===== src/rtl/mem_pkg.sv =====
// Shared definitions for the MEM-stage data-memory access unit: op encodings,
// default address limit and fault-FSM state codes.
package mem_pkg;

  localparam logic [3:0] MEM_NONE = 4'd0;
  localparam logic [3:0] MEM_LW   = 4'd1;
  localparam logic [3:0] MEM_LH   = 4'd2;
  localparam logic [3:0] MEM_LHU  = 4'd3;
  localparam logic [3:0] MEM_LB   = 4'd4;
  localparam logic [3:0] MEM_LBU  = 4'd5;
  localparam logic [3:0] MEM_SW   = 4'd6;
  localparam logic [3:0] MEM_SH   = 4'd7;
  localparam logic [3:0] MEM_SB   = 4'd8;

  // First illegal byte address: 2^20 words of data memory.
  localparam logic [31:0] ADDR_LIMIT_DEFAULT = 32'h0040_0000;

  localparam logic [0:0] ERR_IDLE     = 1'b0;
  localparam logic [0:0] ERR_CAPTURED = 1'b1;

  function automatic logic is_load(input logic [3:0] op);
    return (op == MEM_LW) || (op == MEM_LH) || (op == MEM_LHU) ||
           (op == MEM_LB) || (op == MEM_LBU);
  endfunction

  function automatic logic is_store(input logic [3:0] op);
    return (op == MEM_SW) || (op == MEM_SH) || (op == MEM_SB);
  endfunction

endpackage


===== src/rtl/mem_align.sv =====
// Combinational datapath: alignment/range check, sub-word store merge into the
// read word, and load extraction with sign/zero extension.
module mem_align
  import mem_pkg::*;
#(
  parameter logic [31:0] ADDR_LIMIT = ADDR_LIMIT_DEFAULT
) (
  input  logic [3:0]  op,
  input  logic [31:0] addr,
  input  logic [31:0] wdata,
  input  logic [31:0] rdata,
  output logic        fault_cond,
  output logic [31:0] wd,
  output logic [31:0] ld_data
);

  logic [7:0]  byte_sel;
  logic [15:0] half_sel;

  always_comb begin
    fault_cond = 1'b0;
    case (op)
      MEM_LW, MEM_SW:          fault_cond = (addr[1:0] != 2'b00);
      MEM_LH, MEM_LHU, MEM_SH: fault_cond = addr[0];
      default:                 fault_cond = 1'b0;
    endcase
    if ((is_load(op) || is_store(op)) && (addr >= ADDR_LIMIT)) begin
      fault_cond = 1'b1;
    end
  end

  always_comb begin
    byte_sel = rdata[7:0];
    case (addr[1:0])
      2'd0: byte_sel = rdata[7:0];
      2'd1: byte_sel = rdata[15:8];
      2'd2: byte_sel = rdata[23:16];
      2'd3: byte_sel = rdata[31:24];
      default: byte_sel = rdata[7:0];
    endcase
    half_sel = addr[1] ? rdata[31:16] : rdata[15:0];
  end

  // Sub-word stores are read-modify-write against the current memory word.
  always_comb begin
    wd = rdata;
    case (op)
      MEM_SW: wd = wdata;
      MEM_SH: wd = addr[1] ? {wdata[15:0], rdata[15:0]} : {rdata[31:16], wdata[15:0]};
      MEM_SB: begin
        case (addr[1:0])
          2'd0: wd = {rdata[31:8], wdata[7:0]};
          2'd1: wd = {rdata[31:16], wdata[7:0], rdata[7:0]};
          2'd2: wd = {rdata[31:24], wdata[7:0], rdata[15:0]};
          2'd3: wd = {wdata[7:0], rdata[23:0]};
          default: wd = rdata;
        endcase
      end
      default: wd = rdata;
    endcase
  end

  always_comb begin
    ld_data = 32'h0;
    case (op)
      MEM_LW:  ld_data = rdata;
      MEM_LH:  ld_data = {{16{half_sel[15]}}, half_sel};
      MEM_LHU: ld_data = {16'h0, half_sel};
      MEM_LB:  ld_data = {{24{byte_sel[7]}}, byte_sel};
      MEM_LBU: ld_data = {24'h0, byte_sel};
      default: ld_data = 32'h0;
    endcase
  end

endmodule


===== src/rtl/mem_access_unit.sv =====
// MEM-stage controller: drives the data-memory port, owns the MEM/WB register
// and the first-fault capture FSM with a saturating fault counter.
module mem_access_unit
  import mem_pkg::*;
#(
  parameter logic [31:0] ADDR_LIMIT = ADDR_LIMIT_DEFAULT,
  parameter int          ERR_CNT_W  = 8
) (
  input  logic                 clk,
  input  logic                 reset,
  input  logic                 req_valid,
  input  logic [3:0]           req_op,
  input  logic [31:0]          req_addr,
  input  logic [31:0]          req_wdata,
  input  logic [31:0]          req_pc,
  input  logic [4:0]           req_rd,
  input  logic                 stall,
  input  logic                 flush,
  input  logic                 err_clr,
  output logic [31:0]          dm_a,
  output logic [31:0]          dm_wd,
  output logic                 dm_we,
  output logic [31:0]          dm_pc,
  input  logic [31:0]          dm_rd,
  output logic                 wb_valid,
  output logic [4:0]           wb_rd,
  output logic [31:0]          wb_data,
  output logic [31:0]          wb_pc,
  output logic                 err_valid,
  output logic [31:0]          err_pc,
  output logic [31:0]          err_badaddr,
  output logic                 err_store,
  output logic [ERR_CNT_W-1:0] err_count
);

  logic        fault_cond;
  logic [31:0] ld_data;
  logic        op_load;
  logic        op_store;
  logic        fault;
  logic        advance;
  logic        counted_fault;
  logic [0:0]  err_state;

  mem_align #(.ADDR_LIMIT(ADDR_LIMIT)) u_align (
    .op         (req_op),
    .addr       (req_addr),
    .wdata      (req_wdata),
    .rdata      (dm_rd),
    .fault_cond (fault_cond),
    .wd         (dm_wd),
    .ld_data    (ld_data)
  );

  // A request advances when it is neither stalled nor flushed; only an
  // advancing request writes memory, counts a fault or fills MEM/WB.
  always_comb begin
    op_load       = is_load(req_op);
    op_store      = is_store(req_op);
    fault         = req_valid & (op_load | op_store) & fault_cond;
    advance       = ~stall & ~flush;
    counted_fault = fault & advance;
    dm_we         = req_valid & op_store & ~fault & advance & reset;
    dm_a          = {req_addr[31:2], 2'b00};
    dm_pc         = req_pc;
    err_valid     = (err_state == ERR_CAPTURED);
  end

  always_ff @(posedge clk) begin
    if (!reset) begin
      wb_valid <= 1'b0;
      wb_rd    <= 5'd0;
      wb_data  <= 32'h0;
      wb_pc    <= 32'h0;
    end else if (flush) begin
      wb_valid <= 1'b0;
      wb_rd    <= 5'd0;
      wb_data  <= 32'h0;
      wb_pc    <= req_pc;
    end else if (!stall) begin
      wb_valid <= req_valid & (op_load | op_store);
      wb_rd    <= (req_valid & op_load & ~fault) ? req_rd : 5'd0;
      wb_data  <= (req_valid & op_load) ? ld_data : 32'h0;
      wb_pc    <= req_pc;
    end
  end

  // A new fault in the same cycle as err_clr wins over the clear.
  always_ff @(posedge clk) begin
    if (!reset) begin
      err_state   <= ERR_IDLE;
      err_pc      <= 32'h0;
      err_badaddr <= 32'h0;
      err_store   <= 1'b0;
    end else if (counted_fault && (err_state == ERR_IDLE || err_clr)) begin
      err_state   <= ERR_CAPTURED;
      err_pc      <= req_pc;
      err_badaddr <= req_addr;
      err_store   <= op_store;
    end else if (err_clr) begin
      err_state   <= ERR_IDLE;
      err_pc      <= 32'h0;
      err_badaddr <= 32'h0;
      err_store   <= 1'b0;
    end
  end

  always_ff @(posedge clk) begin
    if (!reset) begin
      err_count <= '0;
    end else if (counted_fault && (err_count != {ERR_CNT_W{1'b1}})) begin
      err_count <= err_count + 1'b1;
    end
  end

endmodule


===== config.mk =====
export PLATFORM = ihp-sg13g2
export DESIGN_NAME = mem_access_unit
export DESIGN_NICKNAME = d
export VERILOG_FILES = /design/src/rtl/mem_pkg.sv /design/src/rtl/mem_align.sv /design/src/rtl/mem_access_unit.sv
export SDC_FILE = /design/constraint.sdc
export NUM_CORES = 1
export LEC_CHECK = 0
export BUFFER_PORTS_ARGS = -buffer_cell sg13g2_buf_2
export CAP_MARGIN = 40
export CELL_PAD_IN_SITES_DETAIL_PLACEMENT = 1
export CELL_PAD_IN_SITES_GLOBAL_PLACEMENT = 1
export CORE_ASPECT_RATIO = 1.4
export CORE_UTILIZATION = 34
export CTS_CLUSTER_SIZE = 6
export DETAILED_ROUTE_END_ITERATION = 12
export PLACE_DENSITY = 0.74
export SKIP_CTS_REPAIR_TIMING = 1
export SLEW_MARGIN = 15
export SYNTH_ARGS = -nofsm -noshare
export SYNTH_HDL_FRONTEND = slang
export SYNTH_SLANG_ARGS = --single-unit

===== constraint.sdc =====
create_clock -name clk -period 1.6 [get_ports clk]
set_input_delay 0.16 -clock clk [delete_from_list [all_inputs] [get_ports clk]]
set_output_delay 0.16 -clock clk [all_outputs]
set_load 0.05 [all_outputs]

=== After elaboration in Yosys (flattened, before gate mapping) ===
Index checks and enable logic that the tools add are counted.
Widths: inputs -> output; s select.

* Add/subtract/negate cells: 1
* $lt $le $gt $ge: 1
* Eq/ne operators: 13
* Mux-type cells: 18
* Bitwise gates (word level): 16
* Reduce and logical (&&, ||, !) cells: 17

{| class="wikitable"
|+ Operators by type and width
! operator !! count
|-
| $mux 32 || 7
|-
| $pmux 32 s5 || 1
|-
| $pmux 32 s4 || 1
|-
| $pmux 32 s3 || 1
|-
| $ge 32x23->1 const B || 1
|-
| $pmux 8 s4 || 1
|-
| $eq 4x3->1 const B || 4
|-
| $mux 16 || 1
|-
| $and 1x1->1 || 10
|-
| $add 8x1->8 const B || 1
|-
| $eq 4x2->1 const B || 2
|-
| $logic_or 1x1->1 || 8
|-
| $ne 8x8->1 const B || 1
|-
| $mux 5 || 1
|-
| $not 1->1 || 5
|-
| $eq 2x2->1 const B || 2
|-
| $eq 4x1->1 const B || 1
|-
| $eq 4x4->1 const B || 1
|-
| $mux 1 || 4
|-
| $reduce_bool 2->1 || 2
|-
| $reduce_or 2->1 || 2
|-
| $logic_and 1x1->1 || 3
|-
| $reduce_or 3->1 || 1
|-
| $eq 2x1->1 const B || 1
|-
| other kinds (4) || 4
|}

* Flip-flop bits (word level): 144
* Output and inout bits: 241
* Word-level logic and storage cells: 75

=== Longest topological paths before layout ===
Gate-level depths: netlist of run 1.

* Word-level depth: 13
* Gate-level depth with buffers: 9

=== Modules after synthesis ===
Synthesis of run 1 repeated with hierarchy kept, for this count alone.

* Cells, all modules: 910
* Area total of the unflattened synthesis: 15367.6 sq um

{| class="wikitable"
|+ By module, submodules not included
! module !! instances !! cells each !! area each (sq um) !! sequential area each (sq um)
|-
| mem_access_unit || 1 || 660 || 12781.0 || 7054.4
|-
| mem_align || 1 || 250 || 2586.6 || 0.0
|}

=== Least setup slack after synthesis of run 1 ===
Ideal clock, no wire load.

* Path kind: input to output
* From: input req_addr[1]
* To: output dm_we
* Arrival: 1427 ps
* Required time: 1440 ps
* Setup slack: 13 ps
* Cell stages on the path: 6
* Buffers on the path: 1
* Path through: buf_2 > inv_1 > a21oi_1 > a21oi_1 > nand2_1 > nor4_1

* Word-level cells in the longest chain between the ends: 8
* Elaborated cells between the ends (all ways): 10

{| class="wikitable"
|+ RTL lines
! what !! line !! source
|-
| start, declared || mem_access_unit.sv:13 || <nowiki>input logic [31:0] req_addr,</nowiki>
|-
| $ge 32x23->1 / $reduce_bool 2->1 (equally long branches) || mem_align.sv:27, mem_align.sv:23 ||
|-
| $logic_and 1x1->1 / $pmux 1 s2 (equally long branches) || mem_align.sv:27, mem_align.sv:22 ||
|-
| $mux 1 (*) || mem_align.sv:27 || <nowiki>if ((is_load(op) || is_store(op)) && (addr >= ADDR_LIMIT)) begin</nowiki>
|-
| $and 1x1->1 (*) || mem_access_unit.sv:60 || <nowiki>fault = req_valid & (op_load | op_store) & fault_cond;</nowiki>
|-
| $not 1->1 (*) || mem_access_unit.sv:63 || <nowiki>dm_we = req_valid & op_store & ~fault & advance & reset;</nowiki>
|-
| $and 1x1->1 (*) (3 in series) || mem_access_unit.sv:63 ||
|-
| end, declared || mem_access_unit.sv:22 || <nowiki>output logic dm_we,</nowiki>
|}

Mark *: on every way between the ends. The rest lies on a longest branch, timed or not.

=== Worst setup path in the final report of run 1 ===
* From: input req_op[3]
* To: output dm_wd[4]

* Word-level cells in the longest chain between the ends: 2
* Elaborated cells between the ends (all ways): 4

{| class="wikitable"
|+ RTL lines
! what !! line !! source
|-
| start, declared || mem_access_unit.sv:12 || <nowiki>input logic [3:0] req_op,</nowiki>
|-
| $eq 4x4->1 / $eq 4x3->1 (equally long branches) || mem_align.sv:47 || <nowiki>case (op)</nowiki>
|-
| $pmux 32 s3 (*) || mem_align.sv:47 ||
|-
| end, declared || mem_access_unit.sv:21 || <nowiki>output logic [31:0] dm_wd,</nowiki>
|}

Marks and branches as above.

==> out/metrics.csv, run 1 <==
stage,metric,value,unit
cts,H-Tree Depth,5,
drt,wire length per cell,30.56,µm
placement,I/O Buffers,381,
sta,Hold WS,-0.0005926,ns
placement,RePlAce Congestion,0.5805,
drt,vias per cell,5.287,
setup_path,"most used cell, CP",buf_2,
cells_and_area,fillcell total,2885,
worst_hold_path,min-delay worst type,in2reg,
sta,crit path time final,1.512,ns
cells_and_area,diode count,0,
sta,Final Cycle Share,94.47,%
yosys,sequential cell area fraction in the yosys report,49.43,%
die,DIE HEIGHT,277.4,µm
drt,DRC Markers,0,
yosys,synthesized area per cell,16.61,µm²
sta,endpoints failing setup,0,
status,status,finished with violations,
yosys,Netlist cell types,31,
setup_path,Startpoint Class,primary input,
setup_path,CP cell instances,"buf_2, buf_2, nor2b_1, and2_1, and2_1, a21o_1, buf_8, mux2_1, buf_2",
setup_path,critical path arrival,1.35,ns
cells_and_area,register area,7054,µm²
sta,Slew Limit Fails,0,
yosys,Synth top area share,49.43,%
power,Lkg Pwr,1289,nW
yosys,mux cell area share after synthesis,6.624,%
cells_and_area,Final Cell Area,20490,µm²
drt,Starting DRT DRC Count,283,
yosys,most common library cells after synthesis,"dfrbpq_1 (144), a21o_1 (98), buf_1 (97)",
sta,setup TNS,0,ns
yosys,YS warnings,1,
placement,Area after DPL,18540,µm²
power,Worst VDD drop,12.28,mV
cts,"Reg clk slew, reported paths",0.02,ns
placement,Detailed Place HPWL,36410,µm
global_routing,largest net degree at the start of global routing,17,
sta,max-fanout violation count,1,
drt,wire length on Metal2,23400,µm
global_routing,initial antenna violation count,0,
drt,Routed Wire Length,44440,µm
setup_path,CP Class,in2out,
die,Die ar.,57750,µm²
sta,Final Worst Setup Slack,0.08845,ns
drt,drt pass-1 iters,4,
cts,TritonCTS Sinks,144,
setup_path,crit-path max FO,8,
setup_path,CP bufs+invs,4,
setup_path,Worst EP required,1.44,ns
power,sequential power share,47.4,%
power,Net Sw Frac,20.49,%
sta,Worst slew margin,87.37,%
die,Ports,384,
die,die width,208.2,µm
status,failing checks,"hold timing, fanout limit",
power,combinational share of power,11.5,%
yosys,Simple-Gate Fraction of Synth Area,16.55,%
cells_and_area,nets,1583,
yosys,xor/xnor cell area share of the yosys netlist,0.2034,%
yosys,cells after synthesis,859,
setup_path,Worst Setup End Kind,output pin,
yosys,"Top FF cell, synth",dfrbpq_1,
yosys,most frequent cell after synthesis,dfrbpq_1,
drt,Final ANT Viol Nets,0,
global_routing,gr ovfl total,0,
global_routing,vias in the first global route,8350,
drt,detailed-route via count,7687,
drt,Metal3 WL,19960,µm
cts,clk root buf,buf_8,
setup_path,"CP delay by family, top",buffers and inverters,
power,clock network power share,41.1,%
cts,total CTS buffers,49,
sta,Fin. Hold Viols,1,
placement,placed cells,1369,
power,power per cell area,514.5,nW/µm²
yosys,complex-gate fraction of the synthesized area,16.16,%
power,P_int,0.008382,W
job,maxcap violations,0,
cells_and_area,Layout Cells excl Fill,1454,
yosys,Yosys reg bits,144,
die,row count,63,
global_routing,gr usage total,9.754,%
power,Net Switching,0.002160,W
global_routing,global-route wire length before repair,63000,µm
drt,DR WL Metal4,1078,µm
placement,DP Worst Slack,-0.01575,ns
setup_path,CP peak stage delay,0.16,ns
cts,CTS tree,done,
cells_and_area,layout cell share with drive strength beyond 1,32.32,%
cells_and_area,area of the multi-input gates,5668,µm²
sta,Final Skew,0.01190,ns
yosys,leading area contributor after synthesis,dfrbpq_1,
yosys,main combinational cell family by area after synthesis,simple AND/OR/NAND/NOR gates,
sta,Least-Margin Pin Slew,0.3166,ns
sta,Fmax,661.6,MHz
setup_path,Crit-path slowest cell,mux2_1,
die,total core area,41150,µm²
yosys,mapped cell area,14270,µm²
cts,CTS Buffer Depth,3,
cells_and_area,area delta synth->final,43.58,%
die,n_taps,0,
yosys,Area contributors post-synth,"dfrbpq_1 (49%), a21o_1 (8.7%), mux2_1 (6.4%)",
die,Initial Util,34.68,%
cts,worst skew pair latency,0.38,ns
[placed cells by master (no fill, tap or decap), drive strengths merged]
cell / netlist / routed
nor3: 72 / 72
nand2: 64 / 64
a21o: 98 / 98
nand3b: 2 / 2
a221oi: 8 / 8
and3: 1 / 1
mux2: 50 / 50
tiehi: 1 / 144
tielo: 1 / 2
nand4: 5 / 5
nor2b: 8 / 8
nand2b: 6 / 6
nand3: 14 / 14
nor2: 32 / 32
o21ai: 11 / 11
xnor2: 2 / 2
inv: 70 / 86
dlygate4sd3: 0 / 20
and2: 57 / 57
a22oi: 51 / 51
nor4: 5 / 5
mux4: 1 / 1
a21oi: 31 / 31
and4: 3 / 3
buf: 122 / 537
dfrbpq: 144 / 144
[power by group through the flow]
stage | Sequential, W | Clock, W | Combinational, W
finish | 0.00500 | 0.00433 | 0.00121
global placement | 0.00503 | 0 | 0.00116
CTS | 0.00499 | 0.00441 | 0.00118
global route | 0.00500 | 0.00458 | 0.00130
floorplan | 0.00515 | 0 | 0.000640
detailed placement | 0.00504 | 0 | 0.00117
[layout make-up]
class | count | share of cell area [%]
sequential | 144 | 34.43
clock inverter | 16 | 0.4250
clock buffer | 49 | 7.340
inverter | 70 | 1.859
multi-input combinational | 521 | 27.66
timing repair buffer | 508 | 23.12
tie | 146 | 5.171
[path summary, 6_finish.rpt]
check | depth (start not counted) | slack, ns | start | end
setup / recovery | 9 | 0.09 | req_op[3] | dm_wd[4]
hold / removal | 3 | -0.0006 | req_addr[11] | err_badaddr[11]
setup reg to reg | 7 | 0.20 | err_count[0] | err_count[3]
hold reg to reg | 2 | 0.30 | err_badaddr[11] | err_badaddr[11]
[worst reg2reg max path: stages (launching register included)]
cell and delay (ns):
dfrbpq_1 0.23, and4_1 0.13, and2_1 0.10, and2_1 0.12
a221oi_1 0.22, buf_4 0.18, nand4_1 0.15, mux2_1 0.17
[metrics by stage]
stage / hold WS, ns / utilization, % / power [W]
6_report: -0.0005926 / 49.80 / 0.01054
4_1_cts: -0.04628 / 48.93 / 0.01058
3_5_place_dp: 0.2926 / 45.06 / 0.006209
5_1_grt: -0.002575 / 49.80 / 0.01088
2_1_floorplan: 0.2607 / - / 0.005795
3_3_place_gp: 0.2859 / 45.06 / 0.006195
[metal layers]
layer   vias up  part of all wire, %  global-route usage [%]
Metal1     4021                    -                       -
Metal2     3549                   53                   23.96
Metal5        -                    0                       0
Metal3      117                   45                   15.70
Metal4        0                  2.4                 0.05244
[sequential cells by signal, indices dropped and copies added, names as in the netlist, 5 cells and up]
name	count
err_badaddr	32
err_count	8
err_pc	32
wb_data	32
wb_pc	32
wb_rd	5
[cells by family after synthesis]
kind of cell	count (synthesis)
other	2
xor gates and xnor gates	2
and+or+nand+nor	269
DFF	144
buffers and inverters	192
muxes	51
AOI/OAI and AO/OA	199
No activity file was read; power rests on OpenSTA's default activity.
==> run 2, diff against run 1 <==
Clock period 1.6 ns to 1.79 ns, I/O delays scaled along.
==> out/metrics.csv, run 2 (synthesis results as in run 1) <==
stage,metric,value,unit,change
status,status,finished with violations,,unchanged
status,failing checks,fanout limit,,"was hold timing, fanout limit"
power,Worst VDD drop,7.171,mV,was 12.28 mV
drt,vias per cell,5.311,,was 5.287
global_routing,GRT Metal3 Usage,15.79,%,was 15.70%
placement,DP Worst Slack,0.1166,ns,was -0.01575 ns
die,n_taps,0,,unchanged
placement,Detailed Place HPWL,36780,µm,was 36410 µm
setup_path,Critical Path Start,req_op[0],,was req_op[3]
setup_path,"most used cell, CP",buf_2,,unchanged
drt,wire length per cell,31.06,µm,was 30.56 µm
global_routing,global-route wire length before repair,63410,µm,was 63000 µm
global_routing,Metal2 Usage GRT,23.98,%,was 23.96%
setup_path,"CP delay by family, top",buffers and inverters,,unchanged
global_routing,layer carrying the most global-route usage,Metal2,,unchanged
sta,RSZ-0062 raised after global routing,false,,
setup_path,CP Class,in2out,,unchanged
die,die width,208.2,µm,unchanged
worst_hold_path,Hold Path End,err_pc[4],,was err_badaddr[11]
setup_path,CP cell instances,"buf_2, buf_1, nor4_1, a21o_1, mux2_1, buf_2",,"was buf_2, buf_2, nor2b_1, and2_1, and2_1, a21o_1, buf_8, mux2_1, buf_2"
cts,clk root buf,buf_8,,unchanged
cells_and_area,most frequent cells in the layout,"buf_2 (389), dfrbpq_1 (144), tiehi (144)",,"was buf_2 (399), dfrbpq_1 (144), tiehi (144)"
sta,Final Cycle Share,93.77,%,
drt,Starting DRT DRC Count,270,,was 283
worst_hold_path,Hold Path Stages,3,,unchanged
cells_and_area,diode count,0,,unchanged
setup_path,Worst EP required,1.61,ns,was 1.44 ns
sta,Final Worst Setup Slack,0.1116,ns,was 0.08845 ns
cells_and_area,area delta synth->final,42.40,%,was 43.58%
placement,Area after DPL,18390,µm²,was 18540 µm²
drt,Final ANT Viol Nets,0,,unchanged
worst_hold_path,Hold Path Origin,req_pc[4],,was req_addr[11]
global_routing,gr ovfl total,0,,unchanged
cts,worst skew pair latency,0.38,ns,about the same
global_routing,largest net degree at the start of global routing,17,,unchanged
setup_path,Crit Reg-Reg Startpoint,err_count[0],,unchanged
drt,detailed-route via count,7637,,was 7687
sta,Hold WS,0.03832,ns,was -0.0005926 ns
setup_path,Startpoint Class,primary input,,unchanged
placement,I/O Buffers,381,,unchanged
drt,drt pass-1 iters,4,,unchanged
cells_and_area,Final Cell Area,20320,µm²,was 20490 µm²
die,total core area,41150,µm²,unchanged
sta,max-fanout violation count,1,,unchanged
cts,H-Tree Depth,5,,unchanged
drt,DRC Markers,0,,unchanged
drt,Routed Wire Length,44660,µm,was 44440 µm
setup_path,r2r setup slk,0.44,ns,was 0.20 ns
die,row count,63,,unchanged
cells_and_area,post-layout util,49.39,%,was 49.80%
global_routing,initial antenna violation count,0,,unchanged
sta,endpoints failing setup,0,,unchanged
sta,setup TNS,0,ns,unchanged
setup_path,crit-path max FO,8,,unchanged
die,Initial Util,34.68,%,unchanged
setup_path,Critical R2R Capture,err_count[3],,unchanged
cts,total CTS buffers,49,,unchanged
cells_and_area,nets,1567,,was 1583
setup_path,CP peak stage delay,0.38,ns,was 0.16 ns
power,power per cell area,463.2,nW/µm²,was 514.5 nW/µm²
die,Die ar.,57750,µm²,unchanged
sta,Slew Limit Fails,0,,unchanged
job,maxcap violations,0,,unchanged
sta,crit path time final,1.678,ns,
global_routing,vias in the first global route,8288,,was 8350
setup_path,Crit-path slowest cell,a21o_1,,was mux2_1
setup_path,CP bufs+invs,3,,was 4
sta,Fin. Hold Viols,0,,was 1
setup_path,worst r2r path cells,7,,unchanged
sta,Final Skew,0.01002,ns,was 0.01190 ns
global_routing,gr usage total,9.826,%,was 9.754%
die,DIE HEIGHT,277.4,µm,unchanged
sta,Least-Margin Pin Slew,0.4652,ns,was 0.3166 ns
sta,Fmax,595.8,MHz,
die,Ports,384,,unchanged
cts,TritonCTS Sinks,144,,unchanged
cts,CTS tree,done,,unchanged
cts,"Reg clk slew, reported paths",0.03,ns,was 0.02 ns
cells_and_area,layout cell share with drive strength beyond 1,31.64,%,was 32.32%
global_routing,Metal4 Use GR,0.2472,%,was 0.05244%
setup_path,critical path arrival,1.50,ns,was 1.35 ns
cts,CTS Buffer Depth,3,,unchanged
power,Lkg Pwr,1288,nW,was 1289 nW
worst_hold_path,min-delay worst type,in2reg,,unchanged
placement,RePlAce Congestion,0.5838,,was 0.5805
cells_and_area,"most common cell after layout, fill and taps aside",buf_2,,unchanged
setup_path,Worst Setup End Kind,output pin,,unchanged
sta,Worst slew margin,81.45,%,was 87.37%
run 2: changes by cell type in the layout (fill, tap and decap cells not counted), moves of 2 or more:
| cell | before | now |
|---|---|---|
| buf_1 | 79 | 74 |
| buf_2 | 399 | 389 |
| nor2_1 | 30 | 32 |
| nor2_2 | 2 | 0 |
run 2: layout make-up:
type | instances | area [µm²]
multi-input cells | 521 | 5648
tie cells | 146 | 1060
fillers | 2926 | 20830
inverters | 70 | 381.0
clock inverters | 16 | 87.09
repair buffers | 492 | 4589
flip-flops and latches | 144 | 7054
clock buffers | 49 | 1504
run 2: worst max path at each step:
stage,slack (ns),cells past startpoint,to
6_report,0.11,6,dm_wd[7]
5_1_grt,0.01,9,dm_wd[23]
4_1_cts,0.11,6,dm_wd[7]
3_5_place_dp,0.12,6,dm_wd[7]
3_3_place_gp,0.13,6,dm_wd[7]
2_1_floorplan,0.16,6,dm_we
run 2: worst min-delay path, stage by stage:
cell and delay (ns):
buf_2 0.09, nand4_1 0.06, o21ai_1 0.05
run 2: report_power, final:
group | switching, W | internal (W) | total [W]
clock | 0.00119 | 0.00268 | 0.00387
sequential | 0.0000244 | 0.00444 | 0.00447
combinational | 0.000712 | 0.000368 | 0.00108
total | 0.00193 | 0.00749 | 0.00941
run 2: per-stage QoR:
step / cells / total power, W
6_report: 1438 / 0.009414
5_1_grt: 1438 / 0.009722
4_1_cts: 1417 / 0.009440
3_5_place_dp: 1352 / 0.005544
3_3_place_gp: 1352 / 0.005532
2_1_floorplan: 1003 / 0.005180
run 2: per-layer routing:
layer / routed length, µm / vias up
Metal1: - / 3994
Metal2: 23740 / 3574
Metal3: 20240 / 69
Metal4: 679 / 0
Metal5: 0 / -
==> run 3, diff against run 2 <==
Settings changed: ABC_AREA from default to 1, PLACE_DENSITY 0.74 to 0.76.
==> out/metrics.csv, run 3 <==
stage,metric,value,unit,change
status,failing checks,fanout limit,,unchanged
sta,max-fanout violation count,1,,unchanged
sta,Fin. Hold Viols,0,,unchanged
sta,Final Skew,0.02672,ns,was 0.01002 ns
placement,Area after DPL,18800,µm²,was 18390 µm²
yosys,synthesized area per cell,14.42,µm²,was 16.61 µm²
setup_path,Crit-path slowest cell,a21o_1,,unchanged
sta,crit path time final,1.643,ns,was 1.678 ns
yosys,leading area contributor after synthesis,dfrbpq_1,,unchanged
cells_and_area,diode count,0,,unchanged
setup_path,CP peak stage delay,0.22,ns,was 0.38 ns
cells_and_area,area delta synth->final,43.34,%,was 42.40%
setup_path,Worst EP required,1.61,ns,about the same
drt,Starting DRT DRC Count,515,,was 270
yosys,Yosys reg bits,144,,unchanged
sta,Slew Limit Fails,0,,unchanged
global_routing,largest net degree at the start of global routing,17,,unchanged
cts,CTS tree,done,,unchanged
setup_path,crit-path max FO,8,,unchanged
die,total core area,42150,µm²,was 41150 µm²
die,n_taps,0,,unchanged
yosys,mapped cell area,14550,µm²,was 14270 µm²
cells_and_area,"most common cell after layout, fill and taps aside",buf_2,,unchanged
drt,DR WL Metal4,2540,µm,was 679 µm
setup_path,CP Class,in2out,,unchanged
yosys,Netlist cell types,28,,was 31
cells_and_area,nets,1740,,was 1567
cts,CTS Buffer Depth,3,,unchanged
yosys,Synth top area share,48.48,%,was 49.43%
setup_path,Worst Setup End Kind,output pin,,unchanged
die,DIE HEIGHT,279.8,µm,was 277.4 µm
cts,clk root buf,buf_8,,unchanged
global_routing,vias in the first global route,9194,,was 8288
sta,setup TNS,0,ns,unchanged
drt,Final ANT Viol Nets,0,,unchanged
die,Die ar.,58720,µm²,was 57750 µm²
cts,TritonCTS Sinks,144,,unchanged
die,die width,209.9,µm,was 208.2 µm
die,row count,64,,was 63
job,maxcap violations,0,,unchanged
drt,DRC Markers,0,,unchanged
die,Initial Util,34.53,%,was 34.68%
global_routing,gr usage total,11.16,%,was 9.826%
global_routing,global-route wire length before repair,72450,µm,was 63410 µm
drt,detailed-route via count,9033,,was 7637
cts,"Reg clk slew, reported paths",0.03,ns,about the same
die,Ports,384,,unchanged
placement,Detailed Place HPWL,41840,µm,was 36780 µm
power,power per cell area,454.3,nW/µm²,was 463.2 nW/µm²
sta,Least-Margin Pin Slew,0.4474,ns,was 0.4652 ns
cts,worst skew pair latency,0.38,ns,about the same
drt,vias per cell,5.607,,was 5.311
yosys,most frequent cell after synthesis,nand2_1,,was dfrbpq_1
placement,RePlAce Congestion,0.6286,,was 0.5838
status,status,finished with violations,,unchanged
sta,RSZ-0062 raised after global routing,false,,unchanged
global_routing,initial antenna violation count,0,,unchanged
sta,Final Cycle Share,91.78,%,was 93.77%
setup_path,critical path arrival,1.46,ns,was 1.50 ns
setup_path,CP cell instances,"buf_2, inv_1, nor2_2, nand3_1, nor2_2, inv_2, nand2_1, a21o_1, buf_1, nor2_1, a21oi_1, buf_2",,"was buf_2, buf_1, nor4_1, a21o_1, mux2_1, buf_2"
global_routing,gr ovfl total,0,,unchanged
cells_and_area,Final Cell Area,20860,µm²,was 20320 µm²
drt,drt pass-1 iters,4,,unchanged
power,Lkg Pwr,1284,nW,was 1288 nW
drt,wire length per cell,31.70,µm,was 31.06 µm
placement,I/O Buffers,381,,unchanged
cells_and_area,layout cell share with drive strength beyond 1,28.68,%,was 31.64%
power,Worst VDD drop,5.714,mV,was 7.171 mV
sta,Worst slew margin,82.16,%,was 81.45%
yosys,most common library cells after synthesis,"nand2_1 (165), a21oi_1 (152), dfrbpq_1 (144)",,"was dfrbpq_1 (144), a21o_1 (98), buf_1 (97)"
yosys,"Top FF cell, synth",dfrbpq_1,,unchanged
setup_path,Startpoint Class,primary input,,unchanged
cells_and_area,fillcell total,3114,,was 2926
drt,Routed Wire Length,51070,µm,was 44660 µm
yosys,sequential cell area fraction in the yosys report,48.48,%,was 49.43%
cts,total CTS buffers,49,,unchanged
sta,Fmax,608.7,MHz,was 595.8 MHz
yosys,YS warnings,1,,unchanged
yosys,cells after synthesis,1009,,was 859
yosys,Area contributors post-synth,"dfrbpq_1 (48%), a21oi_1 (9.5%), nand2_1 (8.2%)",,"was dfrbpq_1 (49%), a21o_1 (8.7%), mux2_1 (6.4%)"
cells_and_area,most frequent cells in the layout,"buf_2 (395), nand2_1 (165), a21oi_1 (152)",,"was buf_2 (389), dfrbpq_1 (144), tiehi (144)"
worst_hold_path,min-delay worst type,in2reg,,unchanged
sta,endpoints failing setup,0,,unchanged
drt,Metal3 WL,21000,µm,was 20240 µm
drt,wire length on Metal2,27530,µm,was 23740 µm
cts,H-Tree Depth,5,,unchanged
## run 3: final cells by class
type                    instances  area (µm²)  area share [%]
clock buffers                  49        1504           7.211
multi-input cells             641        5741           27.52
flip-flops and latches        144        7054           33.82
inverters                      75       411.9           1.974
clock inverters                16       87.09          0.4175
repair buffers                540        5002           23.98
tie cells                     146        1060           5.080
## run 3: power by group
group	switching, W	total [W]	internal, W
logic	0.000785	0.00112	0.000335
registers	0.0000252	0.00447	0.00445
clock network	0.00121	0.00389	0.00268
total	0.00202	0.00948	0.00746
## run 3: path summary, 6_finish.rpt
check,slack [ns],end,start,cells past startpoint
max,0.15,dm_wd[5],req_op[2],12
min,0.01,err_badaddr[16],req_addr[16],3
max reg2reg,0.24,err_count[1],err_count[0],10
min reg2reg,0.29,wb_pc[28],wb_pc[28],2
## run 3: through the flow
step	setup slack, ns	total power (W)	hold slack [ns]	std cells	utilization [%]
floorplan	0.3324	0.005165	0.2889	1153	-
global placement	0.2012	0.005563	0.2749	1517	44.59
detailed placement	0.1116	0.005576	0.2779	1517	44.59
CTS	0.1484	0.009474	-0.07075	1582	48.36
global route	0.01671	0.009795	0.003084	1611	49.49
finish	0.1472	0.009476	0.01281	1611	49.49
## run 3: worst max-delay path: cells and delay by family
kind / cells / cell delay (ns)
AOI/OAI and AO/OA: 2 / 0.28
buffers and inverters: 5 / 0.50
and+or+nand+nor: 5 / 0.50
## run 3: cells by family after synthesis
| group | share of synthesized area (%) |
|---|---|
| buffers and inverters | 11.98 |
| flip-flops | 48.48 |
| other | 0.09975 |
| AND/OR/NAND/NOR | 21.64 |
| AO/OA/AOI/OAI | 17.12 |
| XOR/XNOR | 0.2992 |
| multiplexers | 0.3740 |
## run 3: metal layers
layer   up-vias  part of all wire, %  global-route usage [%]
Metal2     4211                   54                   29.64
Metal1     4552                    -                       -
Metal3      270                   41                   16.07
Metal4        0                  5.0                  0.6272
Metal5        -                    0                       0
